**config.mk**
```make
export PLATFORM = ihp-sg13g2
export DESIGN_NAME = regfile_write_arbiter
export DESIGN_NICKNAME = d
export VERILOG_FILES = /design/src/rtl/regfile_write_arbiter.sv
export SDC_FILE = /design/constraint.sdc
export NUM_CORES = 1
export LEC_CHECK = 0
export ABC_AREA = 1
export BUFFER_PORTS_ARGS = -buffer_cell sg13g2_buf_2
export CORE_MARGIN = 25
export CORE_UTILIZATION = 50
export DETAILED_ROUTE_END_ITERATION = 10
export PLACE_DENSITY = 0.82
export SLEW_MARGIN = 20
export SYNTH_ARGS = -nofsm -noshare
export SYNTH_HDL_FRONTEND = slang
export SYNTH_SLANG_ARGS = --single-unit
```
**constraint.sdc**
```tcl
create_clock -name Clk -period 1 [get_ports Clk]
set_input_delay 0 -clock Clk [delete_from_list [all_inputs] [get_ports Clk]]
set_output_delay 0 -clock Clk [all_outputs]
set_load 0.02 [all_outputs]
```
**src/rtl/regfile_write_arbiter.sv**
```systemverilog
`default_nettype none
// =====================================================================
// Module  : regfile_write_arbiter
// Purpose : Round-robin sequencer for the shared register-file write
//           port, plus the PC load port ordered against R15 writes.
// Rev     : 1.0  initial release
// =====================================================================
module regfile_write_arbiter #(
  parameter int WIDTH = 32,
  parameter int SELW  = 4
) (
  input  logic             Clk,
  input  logic             RESET,
  input  logic             A_valid,
  input  logic [SELW-1:0]  A_sel,
  input  logic [WIDTH-1:0] A_data,
  output logic             A_ready,
  input  logic             B_valid,
  input  logic [SELW-1:0]  B_sel,
  input  logic [WIDTH-1:0] B_data,
  output logic             B_ready,
  input  logic             PC_valid,
  input  logic [WIDTH-1:0] PC_data,
  output logic             PC_ready,
  output logic [WIDTH-1:0] RF_in,
  output logic [SELW-1:0]  RF_wsel,
  output logic             RF_LOAD,
  output logic [WIDTH-1:0] RF_Pcin,
  output logic             RF_LOADPC,
  output logic             RF_IR_CU,
  output logic             busy
);

  typedef enum logic [1:0] {
    IDLE   = 2'd0,
    SETUP  = 2'd1,
    COMMIT = 2'd2
  } state_t;

  localparam logic            c_req_a  = 1'b0;
  localparam logic            c_req_b  = 1'b1;
  localparam logic [SELW-1:0] c_pc_sel = {SELW{1'b1}};

  state_t r_state;
  logic   r_last;
  logic   r_grant;

  logic   w_pick;
  logic   w_other_valid;
  logic   w_start;
  logic   w_next;
  logic   w_r15_commit;
  logic   w_pc_go;

  // Tie goes to whichever requester did not commit most recently.
  always_comb begin
    w_pick = c_req_a;
    if (A_valid && B_valid) begin
      w_pick = ~r_last;
    end else if (B_valid) begin
      w_pick = c_req_b;
    end
  end

  assign w_other_valid = (r_grant == c_req_a) ? B_valid : A_valid;

  // Leaving COMMIT only the other requester is eligible, so the one just
  // acknowledged cannot be re-granted on its still-high valid.
  assign w_start = ((r_state == IDLE) && (A_valid || B_valid)) ||
                   ((r_state == COMMIT) && w_other_valid);
  assign w_next  = (r_state == COMMIT) ? ~r_grant : w_pick;

  assign w_r15_commit = (r_state == SETUP) && (RF_wsel == c_pc_sel);
  assign w_pc_go      = PC_valid && !PC_ready && !w_r15_commit;

  always_ff @(posedge Clk or negedge RESET) begin
    if (!RESET) begin
      r_state   <= IDLE;
      r_last    <= c_req_b;
      r_grant   <= c_req_a;
      A_ready   <= 1'b0;
      B_ready   <= 1'b0;
      PC_ready  <= 1'b0;
      RF_in     <= '0;
      RF_wsel   <= '0;
      RF_LOAD   <= 1'b0;
      RF_Pcin   <= '0;
      RF_LOADPC <= 1'b0;
      RF_IR_CU  <= 1'b1;
      busy      <= 1'b0;
    end else begin
      A_ready   <= 1'b0;
      B_ready   <= 1'b0;
      RF_LOAD   <= 1'b0;
      PC_ready  <= w_pc_go;
      RF_LOADPC <= w_pc_go;
      if (w_pc_go) begin
        RF_Pcin <= PC_data;
      end

      if (w_start) begin
        r_state  <= SETUP;
        r_grant  <= w_next;
        RF_in    <= (w_next == c_req_b) ? B_data : A_data;
        RF_wsel  <= (w_next == c_req_b) ? B_sel  : A_sel;
        RF_IR_CU <= 1'b0;
        busy     <= 1'b1;
      end else begin
        case (r_state)
          SETUP: begin
            r_state <= COMMIT;
            r_last  <= r_grant;
            A_ready <= (r_grant == c_req_a);
            B_ready <= (r_grant == c_req_b);
            // R15 is the PC: route the write to the PC port, pre-empting
            // any PC update that would land in the same cycle.
            if (w_r15_commit) begin
              RF_LOADPC <= 1'b1;
              RF_Pcin   <= RF_in;
            end else begin
              RF_LOAD <= 1'b1;
            end
          end
          COMMIT: begin
            r_state  <= IDLE;
            RF_IR_CU <= 1'b1;
            busy     <= 1'b0;
          end
          default: begin
            r_state <= IDLE;
          end
        endcase
      end
    end
  end

endmodule
`default_nettype wire

```
==> results.cfg, run 1 <==
[finish]
final_cell_area_sq_um = 12000
n_fill_cell = 539
syn_to_final_growth_pct = 59.4
utilization_pct = 81.1
mostFrequentLayoutCells = buf_2 (196), nand2_1 (190), dlygate4sd3_1 (106)
multi_input_area_sq_um = 2760
stdcell_count = 885
seq_area_sq_um = 3880
nNetsFinal = 995
diodes = 0
final_common_cell = buf_2
drive_above_1_share_pct = 32.1

[setup_path]
cp-startpoint = r_grant
critPathKind = flip-flop to flip-flop
ff2ff_setup_slack_ns = -0.09
crit_path_end_kind = flip-flop
worstReg2RegStart = r_grant
cp_data_required_time_ns = 1.20
rr_endpoint = RF_in[17]
worst_r2r_path_depth = 9
crit_arrival_ns = 1.30
start_kind = flip-flop
path_max_fanout = 5

[synth]
yosysTopAreaCellShare_pct = 51.6
synth.ff_latch_count = 79
synth.largest_area_cell = dfrbpq_1
synthesis.area_sq_um = 7500
synth.avg_cell_area_sq_um = 14.3
synthesis.nets = 635
synth_warnings = 1
netlist_top_cells_area = dfrbpq_1 (52%), nand2_1 (19%), nand3_1 (13%)
yosysSeqAreaShare_pct = 51.6
ys_types = 17
syn-instance-count = 526

[power_and_ir_drop]
sw_frac_of_total_pct = 31.7
seq_power_share_pct = 46.9
power.density_nw_per_um2 = 1160
pwr-share-comb_pct = 38.4
power.leakage_nw = 305
p_sw_mw = 4.41
finalPower_mw = 13.9
p_clk_share_pct = 14.7
vdd_drop_max_v = 0.0154
p_int_mw = 9.48

[placed_design]
placement.io_buffers = 183
dpl_cell_area_sq_um = 9480
gp_congestion = 0.571
post-place-cells = 746
place_hpwl_mm = 17.2

[cts]
cts.sinks = 79
htreeDepth = 4
cts_tree = done
cts_made_buffers = 17
cts_buffer_depth = 2
clk_latency_ns = 0.33
clkTransAtPathRegs_ns = 0.04
ctsRootBufferMaster = buf_4

[floorplanning]
start_util_pct = 50.9
die_y_um = 173
die_w_um = 173
coreArea_sq_um = 14700
rows = 32
die_area_sq_um = 29800
taps = 0
ios = 184

[detailed_routing]
drt-initial-drc-count = 390
final_antenna_net_count = 0
drcViolationCount = 0
vias = 5116
wl_mm = 27.4
firstDrtPassIters = 4
routedWlPerCell_um = 31.0
vias_per_cell = 5.78

[sta]
min_period_ns = 1.09
setup_ws_ns = -0.0934
max_freq_mhz = 915
grt_setup_unrepaired = yes
drv_fanout = 1
fin_skew_ns = 0.00484
fin_hold_ws_ns = 0.0376
setup_violations = 15
slew-limit-headroom_pct = 90.5
period_share_pct = 109
tightest_slew_ns = 0.239
hold_viol = 0
slew_violations = 0

[hold_path]
hp-start = B_data[22]
holdPathEnd = RF_in[22]
hp-class = input pin to flip-flop
hold-path-cell-count = 5

[global_route]
grt_pass1_vias = 4891
antenna_found_initial = 0
global_route.usage.total_pct = 11.7
gr-total-overflow = 0
grt_pass1_wl_mm = 37.1
grt_max_degree = 17

[status]
status = finished with violations
violations = fanout limit, setup timing

[run]
cap_violations = 0
-- cells in the mapped netlist --
| master | instances |
|---|---|
| buf_2 | 11 |
| buf_4 | 3 |
| inv_2 | 2 |
| nor2_2 | 4 |
| nand3_1 | 105 |
| nand2_1 | 200 |
| buf_8 | 8 |
| nor2_1 | 4 |
| nor2b_1 | 2 |
| nand2_2 | 15 |
| inv_1 | 77 |
| a21oi_1 | 3 |
| buf_16 | 2 |
| inv_4 | 2 |
| dfrbpq_1 | 79 |
| buf_1 | 6 |
| o21ai_1 | 3 |
-- flip-flops by register name (all words and copies together) (netlist names) --
name	count
B_ready	1
PC_ready	1
RF_IR_CU	1
RF_in	32
r_state	2
RF_LOADPC	1
r_last	1
RF_LOAD	1
RF_wsel	4
A_ready	1
RF_Pcin	32
busy	1
r_grant	1
-- area by class of cell --
cell class | instances | area share, %
Inverter | 81 | 3.85
Sequential cell | 79 | 32.4
Clock inverter | 1 | 0.0455
Clock buffer | 17 | 3.28
Timing Repair Buffer | 371 | 37.4
Multi-Input combinational cell | 336 | 23.1
-- cell families (layout without fill, tap and decap cells) --
logic type	count (synthesis)	count (layout)	share of synthesized area (%)
flip-flops	79	79	51.6
buffers and inverters	111	470	12.3
AND/OR/NAND/NOR	330	330	35.4
AO/OA/AOI/OAI	6	6	0.725
-- stage by stage --
stage	setup slack (ns)	setup TNS, ns
after floorplan	0.0906	0
after global placement	0.0211	0
after detailed placement	-0.0178	-0.0608
after CTS	0.00101	0
after global routing	-0.134	-1.43
final	-0.0934	-0.483
-- power by group through the flow --
stage	logic [mW]	clock network [mW]	registers, mW
finish	5.33	2.04	6.51
global placement	4.36	0	6.44
CTS	4.76	2.06	6.44
global route	5.73	2.20	6.59
detailed placement	4.44	0	6.48
floorplan	2.02	0	6.96
-- timing repair --
| action | 4_1_cts | 5_1_grt |
|---|---|---|
| setup buffers | 0 | 17 |
| resized for setup | 6 | 49 |
| hold buffers | 106 | 0 |
| setup endpoints to repair | 19 | 60 |
| hold endpoints to repair | 76 | 0 |
| pin swaps | 0 | 13 |
-- worst max-delay path, cell delays in order, from the launching register on --
cell	delay, ns
dfrbpq_2	0.22
nand2_2	0.06
nand2_2	0.04
a21oi_2	0.03
nor2_2	0.15
buf_2	0.14
buf_1	0.09
buf_1	0.07
nand3_1	0.10
nand2_1	0.07
-- layer usage --
layer,vias to the layer above,GRT usage [%],wire (um)
Metal4,3,3.69,3680
Metal5,-,0,11
Metal3,365,14.1,9520
Metal2,2356,31.5,14200
Metal1,2392,-,-
-- worst max-delay path by stage --
stage / cells after the start / to
6_report: 9 / RF_in[17]
5_1_grt: 9 / RF_in[17]
4_1_cts: 9 / RF_Pcin[3]
3_5_place_dp: 8 / RF_in[21]
3_3_place_gp: 6 / RF_in[7]
2_1_floorplan: 9 / RF_Pcin[15]
(Power assumes the default switching activity.)
==> run 2, diff against run 1 <==
--- a/config.mk
+++ b/config.mk
@@ -8,9 +8,8 @@
 export ABC_AREA = 1
 export BUFFER_PORTS_ARGS = -buffer_cell sg13g2_buf_2
 export CORE_MARGIN = 25
-export CORE_UTILIZATION = 50
+export CORE_UTILIZATION = 30
 export DETAILED_ROUTE_END_ITERATION = 10
-export PLACE_DENSITY = 0.82
 export SLEW_MARGIN = 20
 export SYNTH_ARGS = -nofsm -noshare
 export SYNTH_HDL_FRONTEND = slang
==> run 2 against run 1 <==
The flow still finishes with violations (fanout limit, setup timing). Global-route usage fell by 4.1 points. Power rose by 11%. Via count fell by 8.4%. Cell area rose by 5.5%. Clock skew barely moved. Sequential share of layout area fell by 1.7 points. Hold slack got worse by 0.022 ns. Combinational power rose by 3.8%. Critical path type unchanged.
==> results.cfg, run 2 (synthesis gave the netlist of run 1 again) <==
[detailed_routing]
drt-initial-drc-count = 290
vias = 4688
drcViolationCount = 0
wl_mm = 25.1
firstDrtPassIters = 4
vias_per_cell = 5.24
final_antenna_net_count = 0
routedWlPerCell_um = 28.1

[finish]
syn_to_final_growth_pct = 68.2
diodes = 0
mostFrequentLayoutCells = buf_2 (198), nand2_1 (180), nand3_1 (105)
final_cell_area_sq_um = 12600
final_common_cell = buf_2
top_regs = RF_Pcin (32), RF_in (32), RF_wsel (4)
nNetsFinal = 1005
drive_above_1_share_pct = 34.1
stdcell_count = 895

[cts]
cts_buffer_depth = 2
clkTransAtPathRegs_ns = 0.03
cts_tree = done
clk_latency_ns = 0.29
cts_made_buffers = 17
cts.sinks = 79
ctsRootBufferMaster = buf_8
htreeDepth = 4

[setup_path]
cp_data_required_time_ns = 1.18
start_kind = flip-flop
crit_path_end_kind = flip-flop
worst_r2r_path_depth = 9
rr_endpoint = RF_in[18]
path_max_fanout = 6
crit_arrival_ns = 1.20
ff2ff_setup_slack_ns = -0.03
critPathKind = flip-flop to flip-flop
worstReg2RegStart = r_state[1]

[floorplanning]
taps = 0
die_w_um = 208
coreArea_sq_um = 24400
start_util_pct = 30.8
rows = 41
die_area_sq_um = 43300
ios = 184
die_y_um = 208

[status]
status = finished with violations
violations = fanout limit, setup timing

[hold_path]
hold-path-cell-count = 5
hp-start = B_data[11]
hp-class = input pin to flip-flop
holdPathEnd = RF_in[11]

[sta]
fin_hold_ws_ns = 0.0156
setup_ws_ns = -0.0261
slew_violations = 0
hold_viol = 0
fin_skew_ns = 0.00441
tightest_slew_ns = 0.235
slew-limit-headroom_pct = 90.6
period_share_pct = 103
min_period_ns = 1.03
max_freq_mhz = 975
grt_setup_unrepaired = yes
drv_fanout = 1
setup_violations = 7

[global_route]
grt_pass1_wl_mm = 35.5
grt_pass1_vias = 4654
global_route.usage.total_pct = 7.60
grt_max_degree = 17
antenna_found_initial = 0
gr-total-overflow = 0

[placed_design]
place_hpwl_mm = 18.3
gp_congestion = 0.567
dpl_cell_area_sq_um = 9570
preCtsSetupSlack_ns = -0.240
placement.io_buffers = 183
post-place-cells = 762

[power_and_ir_drop]
vdd_drop_max_v = 0.161
finalPower_mw = 15.4
power.density_nw_per_um2 = 1220
power.leakage_nw = 860

[run]
cap_violations = 0
[run 2: cell types whose count changed in the layout (fill, tap and decap cells not counted), sizes merged]
cell | before | now
buf | 282 | 295
dlygate4sd3 | 106 | 103
[run 2: cell type report]
| type | count | area (sq um) |
|---|---|---|
| Clock inverter | 1 | 5.44 |
| Clock buffer | 17 | 749 |
| Inverter | 81 | 459 |
| Timing Repair Buffer | 381 | 4750 |
| Fill cell | 1374 | 11800 |
| Sequential cell | 79 | 3880 |
| Multi-Input combinational cell | 336 | 2790 |
[run 2: metal layers]
layer	vias to the layer above	GRT usage [%]	part of all wire [%]	routed length [um]
Metal1	2411	-	-	-
Metal2	2095	19.5	53	13400
Metal3	182	11.2	41	10300
Metal4	0	0.730	5.4	1360
Metal5	-	0	0	0
[run 2: worst max-delay path, cell delays in order, from the launching register on]
cell      delay [ns]
dfrbpq_2        0.19
buf_8           0.08
nand3_1         0.04
buf_4           0.10
nand2_2         0.11
buf_8           0.12
buf_8           0.08
nand2_1         0.04
nand3_1         0.10
nand2_1         0.05
[run 2: how the worst max path moves through the flow]
| stage | start | endpoint | slack, ns |
|---|---|---|---|
| 2_1_floorplan | RF_wsel[3] | RF_Pcin[15] | 0.09 |
| 3_3_place_gp | PC_ready | RF_Pcin[19] | -0.05 |
| 6_report | r_state[1] | RF_in[18] | -0.03 |
| 3_5_place_dp | RF_wsel[0] | RF_Pcin[5] | -0.24 |
| 5_1_grt | r_state[1] | RF_in[25] | -0.07 |
| 4_1_cts | r_state[1] | RF_wsel[1] | 0.0002 |
[run 2: through the flow]
stage	utilization, %	TNS, ns
2_1_floorplan	-	0
3_3_place_gp	39.2	-1.38
3_5_place_dp	39.2	-3.95
4_1_cts	49.8	0
5_1_grt	51.7	-1.07
6_report	51.7	-0.0861
[run 2: timing repair]
item / in CTS / in global routing
hold endpoints to repair: 70 / 0
hold buffers: 103 / 0
pin swaps: 4 / 9
resized for setup: 18 / 62
setup buffers: 4 / 9
setup endpoints to repair: 64 / 66
[run 2: power by group]
group,internal [mW],switching [mW]
logic,2.71,2.82
registers,5.93,0.532
clock network,2.39,1.03
